==> src/rtl/rx_link_release_ctrl_if.sv <==
// rx_link_release_ctrl_if
//   Bundles the LMFC timing, lane/link configuration, lane status and the
//   per-link / per-lane release outputs of rx_link_release_ctrl.
//   master : the environment (LMFC generator, software, lane data paths).
//   slave  : the release controller itself.
//   Signals (direction seen from the controller):
//     lmfc_counter_i    in  8          beat index within the multiframe
//     release_delay_i   in  LINKS*8    per-link release beat
//     lane_link_map_i   in  L*LIW      link index per lane (>= LINKS disables)
//     lane_enable_i     in  L          per-lane enable
//     buffer_ready_ni   in  L          per-lane buffer ready, active-low
//     link_reset_i      in  LINKS      per-link resynchronisation request
//     err_clr_i         in  1          clear sticky errors and counters
//     buffer_release_no out LINKS      per-link release, active-low
//     lane_release_no   out L          per-lane release, active-low
//     link_valid_o      out LINKS      link data valid
//     release_err_o     out LINKS      sticky error flag
//     release_err_cnt_o out LINKS*CNT_W saturating error count
//     link_state_o      out LINKS*2    FSM state per link
interface rx_link_release_ctrl_if #(
   parameter int L     = 2,
   parameter int LINKS = 1,
   parameter int CNT_W = 8
);
   localparam int LIW = (LINKS > 1) ? $clog2(LINKS) : 1;

   logic [7:0]             lmfc_counter_i;
   logic [LINKS*8-1:0]     release_delay_i;
   logic [L*LIW-1:0]       lane_link_map_i;
   logic [L-1:0]           lane_enable_i;
   logic [L-1:0]           buffer_ready_ni;
   logic [LINKS-1:0]       link_reset_i;
   logic                   err_clr_i;
   logic [LINKS-1:0]       buffer_release_no;
   logic [L-1:0]           lane_release_no;
   logic [LINKS-1:0]       link_valid_o;
   logic [LINKS-1:0]       release_err_o;
   logic [LINKS*CNT_W-1:0] release_err_cnt_o;
   logic [LINKS*2-1:0]     link_state_o;

   modport master (
      output lmfc_counter_i, release_delay_i, lane_link_map_i, lane_enable_i,
             buffer_ready_ni, link_reset_i, err_clr_i,
      input  buffer_release_no, lane_release_no, link_valid_o, release_err_o,
             release_err_cnt_o, link_state_o
   );

   modport slave (
      input  lmfc_counter_i, release_delay_i, lane_link_map_i, lane_enable_i,
             buffer_ready_ni, link_reset_i, err_clr_i,
      output buffer_release_no, lane_release_no, link_valid_o, release_err_o,
             release_err_cnt_o, link_state_o
   );
endinterface

==> src/rtl/rx_link_release_ctrl.sv <==
// rx_link_release_ctrl
//   Per-link elastic-buffer release controller for a JESD204B receiver.
//   Each of LINKS links gathers its member lanes through a runtime lane map
//   and lane enables, waits for all members to report buffer ready, and
//   releases them together on its programmed LMFC beat. A link that cannot
//   release within TIMEOUT_MF multiframes, or that loses a lane after
//   release, goes to ERROR and is recorded in a sticky flag and a
//   saturating counter.
//   Ports:
//     clk_i  in  clock
//     rst_i  in  asynchronous active-high reset
//     bus    rx_link_release_ctrl_if.slave (see the interface file)
//
//   Release/valid relationship: buffer_release_no[k] low means the member
//   lane buffers of link k may drain; link_valid_o[k] follows it one cycle
//   later so downstream logic sees data only once the buffers are running.
//   There is no back-pressure path: the controller never waits on a consumer.
module rx_link_release_ctrl #(
   parameter int L          = 2,
   parameter int LINKS      = 1,
   parameter int TIMEOUT_MF = 4,
   parameter int CNT_W      = 8
) (
   input logic                  clk_i,
   input logic                  rst_i,
   rx_link_release_ctrl_if.slave bus
);
   localparam int LIW = (LINKS > 1) ? $clog2(LINKS) : 1;
   // Value of the timeout counter on which the next wrap declares a timeout.
   localparam logic [7:0]       TMO_LAST = 8'(TIMEOUT_MF - 1);
   localparam logic [CNT_W-1:0] CNT_MAX  = '1;
   localparam logic [CNT_W-1:0] CNT_ONE  = CNT_W'(1);

   typedef enum logic [1:0] {
      ST_IDLE     = 2'd0,
      ST_WAIT     = 2'd1,
      ST_RELEASED = 2'd2,
      ST_ERROR    = 2'd3
   } state_t;

   state_t           state_q   [LINKS];
   state_t           state_d   [LINKS];
   logic [7:0]       tmo_q     [LINKS];
   logic [7:0]       tmo_d     [LINKS];
   logic [CNT_W-1:0] cnt_q     [LINKS];
   logic [L-1:0]     member    [LINKS];

   logic [LINKS-1:0] all_rdy;
   logic [LINKS-1:0] any_rdy;
   logic [LINKS-1:0] link_empty;
   logic [LINKS-1:0] opp_q;
   logic             wrap_q;
   logic [LINKS-1:0] err_entry;
   logic [LINKS-1:0] err_q;
   logic [LINKS-1:0] valid_q;
   logic [LINKS-1:0] brn;
   logic [L-1:0]     lane_rel_n;
   logic [LINKS*2-1:0]     state_vec;
   logic [LINKS*CNT_W-1:0] cnt_vec;

   // ------------------------------------------------------------------
   // Lane membership and per-link readiness. A map value that matches no
   // link index (>= LINKS) simply makes the lane a member of nothing.
   // ------------------------------------------------------------------
   always_comb begin
      all_rdy    = '0;
      any_rdy    = '0;
      link_empty = '0;
      for (int k = 0; k < LINKS; k++) begin
         member[k] = '0;
         for (int l = 0; l < L; l++) begin
            member[k][l] = bus.lane_enable_i[l] &&
                           (bus.lane_link_map_i[l*LIW +: LIW] == LIW'(k));
         end
         link_empty[k] = ~|member[k];
         any_rdy[k]    = |(member[k] & ~bus.buffer_ready_ni);
         all_rdy[k]    = ~link_empty[k] && ((member[k] & bus.buffer_ready_ni) == '0);
      end
   end

   // ------------------------------------------------------------------
   // Registered LMFC pulses. A delay beyond the multiframe length never
   // matches, so such a link can only leave WAIT through the timeout.
   // ------------------------------------------------------------------
   always_ff @(posedge clk_i or posedge rst_i) begin
      if (rst_i) begin
         opp_q  <= '0;
         wrap_q <= 1'b0;
      end else begin
         for (int k = 0; k < LINKS; k++) begin
            opp_q[k] <= (bus.lmfc_counter_i == bus.release_delay_i[k*8 +: 8]);
         end
         wrap_q <= (bus.lmfc_counter_i == 8'd0);
      end
   end

   // ------------------------------------------------------------------
   // Per-link FSM: next state, timeout counter and error-entry detection.
   // ------------------------------------------------------------------
   always_comb begin
      err_entry = '0;
      for (int k = 0; k < LINKS; k++) begin
         state_d[k] = state_q[k];
         tmo_d[k]   = '0;
         if (bus.link_reset_i[k]) begin
            state_d[k] = ST_IDLE;
         end else begin
            case (state_q[k])
               ST_IDLE: begin
                  if (opp_q[k] && all_rdy[k]) begin
                     state_d[k] = ST_RELEASED;
                  end else if (any_rdy[k]) begin
                     state_d[k] = ST_WAIT;
                  end
               end
               ST_WAIT: begin
                  // Release is checked first so it wins over a timeout on
                  // the same beat.
                  if (opp_q[k] && all_rdy[k]) begin
                     state_d[k] = ST_RELEASED;
                  end else if (!any_rdy[k]) begin
                     state_d[k] = ST_IDLE;
                  end else begin
                     tmo_d[k] = tmo_q[k];
                     if (wrap_q) begin
                        if (tmo_q[k] == TMO_LAST) begin
                           state_d[k] = ST_ERROR;
                        end else begin
                           tmo_d[k] = tmo_q[k] + 8'd1;
                        end
                     end
                  end
               end
               ST_RELEASED: begin
                  // An emptied link is a reconfiguration, not a lane loss.
                  if (link_empty[k]) begin
                     state_d[k] = ST_IDLE;
                  end else if (!all_rdy[k]) begin
                     state_d[k] = ST_ERROR;
                  end
               end
               ST_ERROR: begin
                  if (!any_rdy[k]) begin
                     state_d[k] = ST_IDLE;
                  end
               end
               default: state_d[k] = ST_IDLE;
            endcase
         end
         err_entry[k] = (state_d[k] == ST_ERROR) && (state_q[k] != ST_ERROR);
      end
   end

   always_ff @(posedge clk_i or posedge rst_i) begin
      if (rst_i) begin
         for (int k = 0; k < LINKS; k++) begin
            state_q[k] <= ST_IDLE;
            tmo_q[k]   <= '0;
         end
      end else begin
         for (int k = 0; k < LINKS; k++) begin
            state_q[k] <= state_d[k];
            tmo_q[k]   <= tmo_d[k];
         end
      end
   end

   // ------------------------------------------------------------------
   // Error recording. A clear coinciding with a new ERROR entry keeps that
   // entry: flag set, count restarts at one.
   // ------------------------------------------------------------------
   always_ff @(posedge clk_i or posedge rst_i) begin
      if (rst_i) begin
         err_q <= '0;
         for (int k = 0; k < LINKS; k++) begin
            cnt_q[k] <= '0;
         end
      end else begin
         for (int k = 0; k < LINKS; k++) begin
            if (bus.err_clr_i) begin
               err_q[k] <= err_entry[k];
               cnt_q[k] <= err_entry[k] ? CNT_ONE : '0;
            end else if (err_entry[k]) begin
               err_q[k] <= 1'b1;
               if (cnt_q[k] != CNT_MAX) begin
                  cnt_q[k] <= cnt_q[k] + CNT_ONE;
               end
            end
         end
      end
   end

   // ------------------------------------------------------------------
   // Outputs. Release comes straight from the state register; valid is
   // that release delayed by one flop.
   // ------------------------------------------------------------------
   always_ff @(posedge clk_i or posedge rst_i) begin
      if (rst_i) begin
         valid_q <= '0;
      end else begin
         valid_q <= ~brn;
      end
   end

   always_comb begin
      brn       = '1;
      state_vec = '0;
      cnt_vec   = '0;
      for (int k = 0; k < LINKS; k++) begin
         brn[k]                    = (state_q[k] != ST_RELEASED);
         state_vec[k*2 +: 2]       = state_q[k];
         cnt_vec[k*CNT_W +: CNT_W] = cnt_q[k];
      end
   end

   // A lane is a member of at most one link, so at most one term matches.
   always_comb begin
      lane_rel_n = '1;
      for (int l = 0; l < L; l++) begin
         for (int k = 0; k < LINKS; k++) begin
            if (member[k][l]) begin
               lane_rel_n[l] = brn[k];
            end
         end
      end
   end

   assign bus.buffer_release_no = brn;
   assign bus.lane_release_no   = lane_rel_n;
   assign bus.link_valid_o      = valid_q;
   assign bus.release_err_o     = err_q;
   assign bus.release_err_cnt_o = cnt_vec;
   assign bus.link_state_o      = state_vec;

endmodule

==> src/flat_wrapper.sv <==
// flat-port wrapper written by rule: the top's interface ports become plain ports
module rx_link_release_ctrl_flat 
#(
   parameter int L          = 2,
   parameter int LINKS      = 1,
   parameter int TIMEOUT_MF = 4,
   parameter int CNT_W      = 8
)
  (clk_i, rst_i, bus_lmfc_counter_i, bus_release_delay_i, bus_lane_link_map_i, bus_lane_enable_i, bus_buffer_ready_ni, bus_link_reset_i, bus_err_clr_i, bus_buffer_release_no, bus_lane_release_no, bus_link_valid_o, bus_release_err_o, bus_release_err_cnt_o, bus_link_state_o);
  rx_link_release_ctrl_if #(.L(L), .LINKS(LINKS), .CNT_W(CNT_W)) bus_i ();
  input logic clk_i;
  input logic rst_i;
  input wire logic [$bits(bus_i.lmfc_counter_i)-1:0] bus_lmfc_counter_i;
  input wire logic [$bits(bus_i.release_delay_i)-1:0] bus_release_delay_i;
  input wire logic [$bits(bus_i.lane_link_map_i)-1:0] bus_lane_link_map_i;
  input wire logic [$bits(bus_i.lane_enable_i)-1:0] bus_lane_enable_i;
  input wire logic [$bits(bus_i.buffer_ready_ni)-1:0] bus_buffer_ready_ni;
  input wire logic [$bits(bus_i.link_reset_i)-1:0] bus_link_reset_i;
  input wire logic [$bits(bus_i.err_clr_i)-1:0] bus_err_clr_i;
  output wire logic [$bits(bus_i.buffer_release_no)-1:0] bus_buffer_release_no;
  output wire logic [$bits(bus_i.lane_release_no)-1:0] bus_lane_release_no;
  output wire logic [$bits(bus_i.link_valid_o)-1:0] bus_link_valid_o;
  output wire logic [$bits(bus_i.release_err_o)-1:0] bus_release_err_o;
  output wire logic [$bits(bus_i.release_err_cnt_o)-1:0] bus_release_err_cnt_o;
  output wire logic [$bits(bus_i.link_state_o)-1:0] bus_link_state_o;
  assign bus_i.lmfc_counter_i = bus_lmfc_counter_i;
  assign bus_i.release_delay_i = bus_release_delay_i;
  assign bus_i.lane_link_map_i = bus_lane_link_map_i;
  assign bus_i.lane_enable_i = bus_lane_enable_i;
  assign bus_i.buffer_ready_ni = bus_buffer_ready_ni;
  assign bus_i.link_reset_i = bus_link_reset_i;
  assign bus_i.err_clr_i = bus_err_clr_i;
  assign bus_buffer_release_no = bus_i.buffer_release_no;
  assign bus_lane_release_no = bus_i.lane_release_no;
  assign bus_link_valid_o = bus_i.link_valid_o;
  assign bus_release_err_o = bus_i.release_err_o;
  assign bus_release_err_cnt_o = bus_i.release_err_cnt_o;
  assign bus_link_state_o = bus_i.link_state_o;
  rx_link_release_ctrl #(.L(L), .LINKS(LINKS), .TIMEOUT_MF(TIMEOUT_MF), .CNT_W(CNT_W)) u_core (.clk_i(clk_i), .rst_i(rst_i), .bus(bus_i));
endmodule
==> config.mk <==
export PLATFORM = ihp-sg13g2
export DESIGN_NAME = rx_link_release_ctrl_flat
export DESIGN_NICKNAME = d
export VERILOG_FILES = /design/src/rtl/rx_link_release_ctrl_if.sv /design/src/rtl/rx_link_release_ctrl.sv /design/src/flat_wrapper.sv
export SDC_FILE = /design/constraint.sdc
export NUM_CORES = 1
export LEC_CHECK = 0
export BUFFER_PORTS_ARGS = -buffer_cell sg13g2_buf_2
export CAP_MARGIN = 20
export CORE_MARGIN = 20
export CORE_UTILIZATION = 52
export DETAILED_ROUTE_END_ITERATION = 6
export PLACE_DENSITY = 0.89
export SYNTH_ARGS = -nofsm -noshare
export SYNTH_HDL_FRONTEND = slang
export SYNTH_SLANG_ARGS = --single-unit
==> constraint.sdc <==
create_clock -name clk_i -period 1.8 [get_ports clk_i]
set_clock_uncertainty 0.15 [all_clocks]
set_input_delay 0.09 -clock clk_i [delete_from_list [all_inputs] [get_ports clk_i]]
set_output_delay 0.09 -clock clk_i [all_outputs]
set_load 0.01 [all_outputs]
==> metrics.log, run 1 <==
INFO  metric status = finished, final reports clean
INFO  metric die_y = 107 um
INFO  metric setup-tns-final = 0 ns
INFO  metric number_of_endpoints_failing_setup_at_the_final_stage = 0
INFO  metric numClockSinks = 22
INFO  metric worst_setup_hold_path_clk_slew = 0.07 ns
INFO  metric worstSetupStartpointType = flop
INFO  metric number_of_max_fanout_violations_in_the_final_report = 0
INFO  metric timing_worst_setup_path_type = reg2reg
INFO  metric synth_top_cells_by_area = sg13g2_dfrbpq_1 (46%), sg13g2_xnor2_1 (6.9%), sg13g2_nor2_1 (6.2%)
INFO  metric synth.largest_area_cell = sg13g2_dfrbpq_1
INFO  metric grt_pass1_vias = 1249
INFO  metric worstSkewPairLatency = 0.20 ns
INFO  metric crit_arrival = 1.51 ns
INFO  metric proportion_of_power_drawn_by_flip_flops_and_latches = 73.9%
INFO  metric start_util = 58.0%
INFO  metric grt.overflow.total = 0
INFO  metric max_slew_margin = 87.7%
INFO  metric num_io_pins = 41
INFO  metric drive_gt1_share = 24.8%
INFO  metric fmaxAchievable = 621 MHz
INFO  metric pwr-share-comb = 7.9%
INFO  metric synth.cell_area = 2320 um2
INFO  metric post-place-ws = 0.248 ns
INFO  metric clock_path_buffers = 2
INFO  metric std_cell_rows = 16
INFO  metric root_buffer = sg13g2_buf_2
INFO  metric timing.final.hold_violations = 0
INFO  metric initialDrtViolationCount = 168
INFO  metric ys_seq_area_share = 46.4%
INFO  metric critical_path_peak_fanout = 8
INFO  metric antennaDiodeCount = 0
INFO  metric fin_total_pwr = 0.000889 W
INFO  metric yosysMostFrequentCell = sg13g2_dfrbpq_1
INFO  metric net_switching_power_of_the_design = 0.000138 W
INFO  metric worst_setup_path_end_kind = flop
INFO  metric worst_hold_path_type = in2async
INFO  metric synth-seq-cells = 22
INFO  metric post_synth_num_cell_types = 28
INFO  metric worst_pin_slew = 0.309 ns
INFO  metric synth_warnings = 1
INFO  metric final_net_count = 232
INFO  metric final-max-slew-violation-count = 0
INFO  metric fp.dieArea = 11400 um2
INFO  metric yosys-top-cells-count = sg13g2_dfrbpq_1 (22), sg13g2_nor2_1 (20), sg13g2_inv_1 (18)
INFO  metric total_routing_usage_gr = 6.86%
INFO  metric time_the_worst_path_needs_with_i_o_delays_and_setup = 1.61 ns
INFO  metric grt_max_degree = 9
INFO  metric drc_errors = 0
INFO  metric synth_nets = 174
INFO  metric finalCoreUtilization = 72.1%
INFO  metric fillers = 180
INFO  metric final.hold.worst_slack = 0.0566 ns
INFO  metric setup_ws = 0.189 ns
INFO  metric cts-htree-levels = 2
INFO  metric cellInternalPower = 0.000751 W
INFO  metric maxCapViolCount = 0
INFO  metric power.share.clock = 18.1%
INFO  metric syn_inst = 148
INFO  metric power.switching_fraction = 15.5%
INFO  metric dp_hpwl = 3910 um
INFO  metric cts.repair.resized = 0
INFO  metric dr_total_vias = 1230
INFO  metric power_density = 308 nW/um2
INFO  metric detail_route.wl_per_cell = 24.1 um
INFO  metric power_leakage = 87.6 nW
INFO  metric synth_flop_cell = sg13g2_dfrbpq_1
INFO  metric required = 1.70 ns
INFO  metric synth_top_area_share = 46.4%
INFO  metric grt_setup_unrepaired = false
INFO  metric avgViaCountPerCell = 5.97
INFO  metric final_antenna_net_count = 0
INFO  metric floorplan.core_area = 4010 um2
INFO  metric power.ir.vdd_worst = 2.47 mV
INFO  metric min_period_over_period = 89.5%
INFO  metric mean_post_synth_cell_area = 15.7 um2
INFO  metric numPortBuffers = 40
INFO  metric antenna_found_initial = 0
INFO  metric tritoncts = done
INFO  metric area.growth.synth_to_final = 24.3%
INFO  metric die_width = 107 um
INFO  metric gp_routability_congestion = 0.536
INFO  metric n_tap_cell = 0
INFO  metric drtPass1Iterations = 4
INFO  metric cts_inserted_buffers = 5
INFO  metric grt_first_pass_wirelength = 8210 um
INFO  metric drt_wl_total = 4970 um
## flip-flops by register name (all words and copies together) (netlist names)
name                          count
u_core.bus.link_valid_o           1
u_core.bus.link_state_o           2
u_core.opp_q                      1
u_core.bus.release_err_o          1
u_core.tmo_q                      8
u_core.wrap_q                     1
u_core.bus.release_err_cnt_o      8
## routing by layer
layer   track usage (%)  wire length (um)
Metal2             20.7              2870
Metal3             8.13              1630
Metal4            0.305               452
Metal5                0                18
## repair_timing
action | in CTS | in global routing
setup buffers | 0 | 0
hold endpoints to repair | 6 | 0
hold buffers | 8 | 0
## cell families after synthesis
| family | synth area share [%] |
|---|---|
| xor+xnor | 9.99 |
| buf+inv | 5.15 |
| flops | 46.4 |
| simple gates | 27.4 |
| compound gates | 7.96 |
| mux | 3.12 |
## metrics by stage
step | std cells | instance area, um2
CTS | 206 | 2890
floorplan | 148 | 2320
global route | 206 | 2890
detailed placement | 191 | 2700
finish | 206 | 2890
global placement | 191 | 2700
## cells in the final DEF (no fill, tap or decap)
cell type and n:
sg13g2_dfrbpq_1 22, sg13g2_or2_1 4, sg13g2_a221oi_1 3, sg13g2_a21o_1 1, sg13g2_nor2b_2 2, sg13g2_nand4_1 6
sg13g2_nand3b_1 1, sg13g2_mux2_1 4, sg13g2_nor4_1 5, sg13g2_nor3_1 4, sg13g2_nand2_1 15, sg13g2_or4_1 1
sg13g2_xor2_1 5, sg13g2_nand3_1 3, sg13g2_inv_1 20, sg13g2_buf_2 45, sg13g2_nand2b_1 3, sg13g2_a21oi_2 2
sg13g2_a22oi_1 5, sg13g2_a21oi_1 2, sg13g2_nor4_2 2, sg13g2_nor2_1 20, sg13g2_o21ai_1 3, sg13g2_or3_1 1
sg13g2_dlygate4sd3_1 8, sg13g2_xnor2_1 11, sg13g2_and2_1 1, sg13g2_nor2b_1 2, sg13g2_buf_1 5
## power by group through the flow
stage	Clock [W]	Sequential, W	Combinational (W)
finish	0.000161	0.000657	0.0000706
global route	0.000184	0.000656	0.0000769
CTS	0.000165	0.000657	0.0000694
detailed placement	0	0.000670	0.0000618
global placement	0	0.000670	0.0000583
floorplan	0	0.000670	0.0000294
## cell type report
cell class	instances	area, um2	area share [%]
clock inverters	2	10.9	0.377
inverters	18	98.0	3.39
multi-input cells	106	1130	39.0
clock buffers	5	45.4	1.57
repair buffers	53	530	18.3
flip-flops and latches	22	1080	37.3
## critical path, cell delays in order (launching register included)
cell	delay, ns
sg13g2_dfrbpq_1	0.21
sg13g2_nor4_2	0.14
sg13g2_nand4_1	0.24
sg13g2_nor2_1	0.10
sg13g2_a22oi_1	0.21
sg13g2_or4_1	0.25
sg13g2_a221oi_1	0.17
## final timing paths
check	start	to	slack, ns	cells after the start
setup / recovery	u_core.tmo_q[2]	u_core.bus.release_err_cnt_o[6]	0.19	6
setup reg to reg	u_core.tmo_q[2]	u_core.bus.release_err_cnt_o[6]	0.19	6
hold reg to reg	u_core.bus.release_err_o	u_core.bus.release_err_o	0.17	2
hold / removal	rst_i	u_core.bus.release_err_o	0.06	2
max in group asynchronous	rst_i	u_core.bus.link_state_o[1]	1.14	3
min in group clk_i	u_core.bus.release_err_o	u_core.bus.release_err_o	0.17	2
(Power assumes the default switching activity.)
==> run 2: changes to the inputs <==
- clock period: 1.8 -> 1.6 ns (I/O delays scaled with it)
==> run 2 against run 1 <==
Against the previous run: the flow now finishes with violations (hold timing); setup slack lost 0.097 ns; clock power grew 12%; final cell count grew 3.9%; via count grew 7.0%; cell area grew 4.2%; sequential share of layout area shrank 1.5 points; die area is the same; maximum frequency grew 6.9%; critical path depth is the same; hold slack lost 0.077 ns; global-route usage is essentially flat; sequential cell count is the same; critical endpoint is now u_core.bus.release_err_cnt_o[4].
==> metrics.log, run 2 (synthesis results as in run 1) <==
INFO  metric number_of_endpoints_failing_setup_at_the_final_stage = 0 (unchanged)
INFO  metric grt_pass1_vias = 1231 (-1.4%)
INFO  metric setup-tns-final = 0 ns (unchanged)
INFO  metric maxCapViolCount = 0 (unchanged)
INFO  metric worst_hold_path.num_cells = 4
INFO  metric worstSkewPairLatency = 0.20 ns (about the same)
INFO  metric number_of_max_fanout_violations_in_the_final_report = 0 (unchanged)
INFO  metric total_routing_usage_gr = 6.90% (+0.047 points)
INFO  metric post-cts-setup-buffers = 0 (unchanged)
INFO  metric r2r_setup_slack = 0.09 ns (-0.10 ns)
INFO  metric time_the_worst_path_needs_with_i_o_delays_and_setup = 1.51 ns (-0.103 ns)
INFO  metric fp.dieArea = 11400 um2 (unchanged)
INFO  metric cts_inserted_buffers = 5 (unchanged)
INFO  metric drive_gt1_share = 23.8% (-0.93 points)
INFO  metric endpoint_of_the_worst_hold_timing_path = u_core.opp_q
INFO  metric gp_routability_congestion = 0.537 (+0.22%)
INFO  metric net_switching_power_of_the_design = 0.000160 W (+16%)
INFO  metric grt_max_degree = 9 (unchanged)
INFO  metric timing_worst_setup_path_type = reg2reg
INFO  metric critical_path_peak_fanout = 8 (unchanged)
INFO  metric power_density = 339 nW/um2 (+10%)
INFO  metric required = 1.54 ns (-0.16 ns)
INFO  metric n_tap_cell = 0 (unchanged)
INFO  metric min_period_over_period = 94.2% (+4.7 points)
INFO  metric power.switching_fraction = 15.7% (+0.14 points)
INFO  metric initialDrtViolationCount = 124 (-26%)
INFO  metric power.ir.vdd_worst = 3.00 mV (+21%)
INFO  metric floorplan.core_area = 4010 um2 (unchanged)
INFO  metric drc_errors = 0 (unchanged)
INFO  metric setup_ws = 0.0925 ns (-0.0965 ns)
INFO  metric final_antenna_net_count = 0 (unchanged)
INFO  metric antenna_found_initial = 0 (unchanged)
INFO  metric grt_first_pass_wirelength = 8320 um (+1.3%)
INFO  metric worst_setup_hold_path_clk_slew = 0.07 ns (about the same)
INFO  metric pwr-share-comb = 9.8% (+1.9 points)
INFO  metric drt_wl_total = 5490 um (+10%)
INFO  metric clock_path_buffers = 2 (unchanged)
INFO  metric violations = hold timing
INFO  metric std_cell_rows = 16 (unchanged)
INFO  metric cellInternalPower = 0.000861 W (+15%)
INFO  metric power_leakage = 82.6 nW (-5.7%)
INFO  metric tritoncts = done
INFO  metric worstSetupStartpointType = flop
INFO  metric worst_setup_path_end_kind = flop
INFO  metric final_design_area_no_fill = 3010 um2 (+4.2%)
INFO  metric dr_total_vias = 1316 (+7.0%)
INFO  metric worstReg2RegStart = u_core.tmo_q[2]
INFO  metric grt_setup_unrepaired = false
INFO  metric fmaxAchievable = 663 MHz (+6.9%)
INFO  metric layout_commonest_cell = sg13g2_buf_2
INFO  metric r2r.worst_path.cells = 6 (unchanged)
INFO  metric worst_pin_slew = 0.314 ns (+0.00533 ns)
INFO  metric final.hold.worst_slack = -0.0200 ns (-0.0767 ns)
INFO  metric final_net_count = 240 (+3.4%)
INFO  metric timing.final.hold_violations = 1 (+1)
INFO  metric start_util = 58.0% (unchanged)
INFO  metric num_io_pins = 41 (unchanged)
INFO  metric crit_arrival = 1.45 ns (-0.06 ns)
INFO  metric worst_r2r_endpoint = u_core.bus.release_err_cnt_o[4]
INFO  metric proportion_of_power_drawn_by_flip_flops_and_latches = 72.4% (-1.5 points)
INFO  metric die_y = 107 um (unchanged)
INFO  metric grt.overflow.total = 0 (unchanged)
INFO  metric power.share.clock = 17.7% (-0.4 points)
INFO  metric drtPass1Iterations = 4 (unchanged)
INFO  metric final_cell_mix = sg13g2_buf_2 (45), sg13g2_dfrbpq_1 (22), sg13g2_inv_1 (20), sg13g2_nor2_1 (20)
INFO  metric numPortBuffers = 40 (unchanged)
INFO  metric max_slew_margin = 87.5% (-0.21 points)
INFO  metric cts-htree-levels = 2 (unchanged)
INFO  metric root_buffer = sg13g2_buf_2
INFO  metric placed_cell_area = 2710 um2 (+0.27%)
INFO  metric antennaDiodeCount = 0 (unchanged)
INFO  metric final-max-slew-violation-count = 0 (unchanged)
INFO  metric status = complete, but fails checks
INFO  metric avgViaCountPerCell = 6.15 (+3.0%)
INFO  metric worst_hold_path_type = in2reg
INFO  metric cts.repair.resized = 0 (unchanged)
INFO  metric die_width = 107 um (unchanged)
INFO  metric dp_hpwl = 4060 um (+3.9%)
INFO  metric worst_hold_startpoint = bus_release_delay_i[6]
INFO  metric area.growth.synth_to_final = 29.5%
INFO  metric numClockSinks = 22 (unchanged)
INFO  metric post-place-ws = 0.109 ns (-0.138 ns)
INFO  metric detail_route.wl_per_cell = 25.6 um (+6.2%)
==> run 2: cell count changes in the layout (fill, tap and decap cells not counted), sizes merged <==
cell and delta:
dlygate4sd3 +7, buf +1
==> run 2: cell type report <==
type,instances,area [um2]
clock inverter,2,10.9
multi-input combinational,106,1130
fill,170,996
timing repair buffer,61,651
sequential,22,1080
clock buffer,5,45.4
inverter,18,98.0
==> run 2: layer usage <==
layer / vias up / share of wire, % / wire length (um) / global-route usage (%)
Metal2: 604 / 62 / 3380 / 21.5
Metal5: - / 0 / 0 / 0
Metal3: 64 / 33 / 1800 / 7.93
Metal4: 0 / 5.6 / 307 / 0
Metal1: 648 / - / - / -
==> run 2: worst max-delay path by stage <==
stage	from	end	slack (ns)
global placement	bus_lane_enable_i[0]	u_core.bus.release_err_cnt_o[2]	0.17
global route	u_core.tmo_q[2]	u_core.bus.release_err_cnt_o[6]	0.02
floorplan	u_core.tmo_q[3]	u_core.bus.release_err_cnt_o[4]	0.23
CTS	bus_release_delay_i[1]	u_core.opp_q	0.04
finish	u_core.tmo_q[2]	u_core.bus.release_err_cnt_o[4]	0.09
detailed placement	bus_lane_enable_i[0]	u_core.bus.release_err_cnt_o[2]	0.11
==> run 2: what timing repair did <==
action,CTS,global route
hold buffers,11,7
hold endpoints to repair,6,1
endpoints found under the setup margin,0,2
==> run 2: critical path, cell delays in order (launching register included) <==
cell             delay (ns)
sg13g2_dfrbpq_1        0.22
sg13g2_nor4_2          0.15
sg13g2_nand4_1         0.15
sg13g2_nor2_1          0.09
sg13g2_a22oi_1         0.20
sg13g2_nor4_1          0.24
sg13g2_mux2_1          0.20
==> run 2: per-stage QoR <==
step	hold slack (ns)	utilization [%]	total power [W]	std cells
after floorplan	0.0445	-	0.000787	148
after global placement	0.0901	67.6	0.000820	192
after detailed placement	0.0897	67.6	0.000824	192
after CTS	0.0828	73.5	0.00101	210
after global routing	-0.0205	75.1	0.00105	214
final	-0.0200	75.1	0.00102	214
==> run 2: power by group through the flow <==
| stage | clock, W | sequential, W | combinational, W |
|---|---|---|---|
| finish | 0.000181 | 0.000740 | 0.000100 |
| global route | 0.000209 | 0.000737 | 0.000108 |
| CTS | 0.000186 | 0.000739 | 0.0000873 |
| detailed placement | 0 | 0.000754 | 0.0000700 |
| global placement | 0 | 0.000754 | 0.0000656 |
| floorplan | 0 | 0.000754 | 0.0000331 |
==> run 3: changes to the inputs <==
- HOLD_SLACK_MARGIN: not set -> 0.06
- PLACE_DENSITY: 0.89 -> not set
- PLACE_DENSITY_LB_ADDON: not set -> 0.25
==> run 3 against run 2 <==
Against the previous run: the run now ends clean; cell area shrank 3.3%; sequential cell count is the same; setup slack gained 0.032 ns; combinational power shrank 21%; global-route usage shrank 0.54 points; largest power group unchanged.
==> metrics.log, run 3 (synthesis results as in run 1) <==
INFO  metric grt_most_used_layer = Metal2
INFO  metric floorplan.core_area = 4010 um2 (unchanged)
INFO  metric setup-tns-final = 0 ns (unchanged)
INFO  metric time_the_worst_path_needs_with_i_o_delays_and_setup = 1.48 ns (-0.0324 ns)
INFO  metric numPortBuffers = 40 (unchanged)
INFO  metric worst_pin_slew = 0.224 ns (-0.0902 ns)
INFO  metric num_io_pins = 41 (unchanged)
INFO  metric detail_route.wl_per_cell = 23.6 um (-7.8%)
INFO  metric final-max-slew-violation-count = 0 (unchanged)
INFO  metric root_buffer = sg13g2_buf_2
INFO  metric maxCapViolCount = 0 (unchanged)
INFO  metric drt_wl_total = 4920 um (-10%)
INFO  metric grt.overflow.total = 0 (unchanged)
INFO  metric antennaDiodeCount = 0 (unchanged)
INFO  metric finish.cell_count_without_fillers = 208 (-2.8%)
INFO  metric tritoncts = done
INFO  metric power_density = 342 nW/um2 (+0.81%)
INFO  metric power.ir.vdd_worst = 5.99 mV (+100%)
INFO  metric finalCoreUtilization = 72.6% (-2.5 points)
INFO  metric grt_setup_unrepaired = false
INFO  metric endpoint_of_the_worst_hold_timing_path = u_core.bus.release_err_o
INFO  metric initialDrtViolationCount = 49 (-60%)
INFO  metric worst_hold_path.num_cells = 2 (-2)
INFO  metric drtPass1Iterations = 4 (unchanged)
INFO  metric use_metal4 = 0.131% (+0.13 points)
INFO  metric worstSkewPairLatency = 0.19 ns (about the same)
INFO  metric worstReg2RegStart = u_core.tmo_q[3]
INFO  metric drive_gt1_share = 25.0% (+1.2 points)
INFO  metric numClockSinks = 22 (unchanged)
INFO  metric critical_path_peak_fanout = 8 (unchanged)
INFO  metric worst_setup_hold_path_clk_slew = 0.07 ns (about the same)
INFO  metric worst_hold_path_type = reg2reg
INFO  metric final_cell_mix = sg13g2_buf_2 (45), sg13g2_dfrbpq_1 (22), sg13g2_inv_1 (20), sg13g2_nor2_1 (20), sg13g2_nand2_1 (15)
INFO  metric final_net_count = 234 (-2.5%)
INFO  metric grt.metal3_usage = 7.57% (-0.36 points)
INFO  metric max_slew_margin = 91.1% (+3.6 points)
INFO  metric placed_cells_incl_taps = 193 (+0.52%)
INFO  metric avgViaCountPerCell = 5.74 (-6.7%)
INFO  metric dr_total_vias = 1193 (-9.3%)
INFO  metric layout_commonest_cell = sg13g2_buf_2
INFO  metric area.growth.synth_to_final = 25.2%
INFO  metric final_antenna_net_count = 0 (unchanged)
INFO  metric number_of_max_fanout_violations_in_the_final_report = 0 (unchanged)
INFO  metric drc_errors = 0 (unchanged)
INFO  metric crit_arrival = 1.40 ns (-0.05 ns)
INFO  metric n_tap_cell = 0 (unchanged)
INFO  metric cts_inserted_buffers = 5 (unchanged)
INFO  metric power_leakage = 84.4 nW (+2.3%)
INFO  metric clock_path_buffers = 2 (unchanged)
INFO  metric antenna_found_initial = 0 (unchanged)
INFO  metric grt_max_degree = 9 (unchanged)
INFO  metric total_routing_usage_gr = 6.36% (-0.54 points)
INFO  metric required = 1.53 ns (about the same)
INFO  metric die_y = 107 um (unchanged)
INFO  metric fin_total_pwr = 0.000995 W (-2.5%)
INFO  metric timing.final.hold_violations = 0 (-1)
INFO  metric number_of_endpoints_failing_setup_at_the_final_stage = 0 (unchanged)
INFO  metric fp.dieArea = 11400 um2 (unchanged)
INFO  metric r2r.worst_path.cells = 7 (+1)
INFO  metric final.hold.worst_slack = 0.150 ns (+0.170 ns)
INFO  metric worst_r2r_endpoint = u_core.bus.release_err_cnt_o[3]
INFO  metric status = finished, final reports clean
INFO  metric grt_first_pass_wirelength = 7710 um (-7.3%)
INFO  metric gr-usage-metal2 = 19.3% (-2.2 points)
INFO  metric min_period_over_period = 92.2% (-2.0 points)
INFO  metric worst_hold_startpoint = u_core.bus.release_err_o
INFO  metric start_util = 58.0% (unchanged)
INFO  metric fmaxAchievable = 678 MHz (+2.2%)
INFO  metric grt_pass1_vias = 1206 (-2.0%)
INFO  metric worstSetupStartpointType = flop
INFO  metric std_cell_rows = 16 (unchanged)
INFO  metric dp_hpwl = 3870 um (-4.8%)
INFO  metric gp_routability_congestion = 0.498 (-7.3%)
INFO  metric die_width = 107 um (unchanged)
INFO  metric cts.repair.resized = 0 (unchanged)
INFO  metric r2r_setup_slack = 0.12 ns (+0.03 ns)
INFO  metric worst_setup_path_end_kind = flop
INFO  metric timing_worst_setup_path_type = reg2reg
INFO  metric cts-htree-levels = 2 (unchanged)
==> run 3: metal layers <==
layer   vias up  routed length [um]
Metal2      508                3110
Metal3       49                1620
Metal4        0                 186
Metal1      636                   -
Metal5        -                   0
==> run 3: worst max-delay path by stage <==
stage	from	end	slack [ns]	cells past startpoint
finish	u_core.tmo_q[3]	u_core.bus.release_err_cnt_o[3]	0.12	7
global placement	bus_lane_enable_i[0]	u_core.bus.release_err_cnt_o[4]	0.16	7
global route	u_core.tmo_q[3]	u_core.bus.release_err_cnt_o[3]	0.002	7
floorplan	u_core.tmo_q[3]	u_core.bus.release_err_cnt_o[4]	0.23	7
CTS	bus_lmfc_counter_i[7]	u_core.opp_q	0.05	7
detailed placement	bus_lane_enable_i[0]	u_core.bus.release_err_cnt_o[3]	0.08	7
==> run 3: timing repair <==
action / CTS / global route
hold buffers: 9 / 0
setup buffers: 0 / 1
setup endpoints to repair: 0 / 6
endpoints found under the hold margin: 10 / 0
==> run 3: power by group <==
group,switching (W),internal (W)
combinational,0.0000385,0.0000401
sequential,0.00000110,0.000739
clock,0.000110,0.0000662
total,0.000150,0.000845
==> run 3: final cells by class <==
class	instances	area, um2
sequential	22	1080
inverter	18	98.0
fill	184	1100
clock inverter	2	10.9
clock buffer	5	45.4
timing repair buffer	55	552
multi-input combinational	106	1130
==> run 3: critical path: stages (launching register included) <==
cell and delay [ns]:
sg13g2_dfrbpq_1 0.22, sg13g2_nor4_2 0.14, sg13g2_nand4_1 0.15, sg13g2_nor2_1 0.08, sg13g2_a22oi_1 0.10, sg13g2_buf_8 0.11, sg13g2_nor4_1 0.20, sg13g2_mux2_1 0.20
==> run 3: metrics by stage <==
step | setup WS (ns) | instance area [um2]
after floorplan | 0.233 | 2320
after global placement | 0.159 | 2720
after detailed placement | 0.0827 | 2720
after CTS | 0.0498 | 2920
after global routing | 0.00161 | 2910
final | 0.125 | 2910
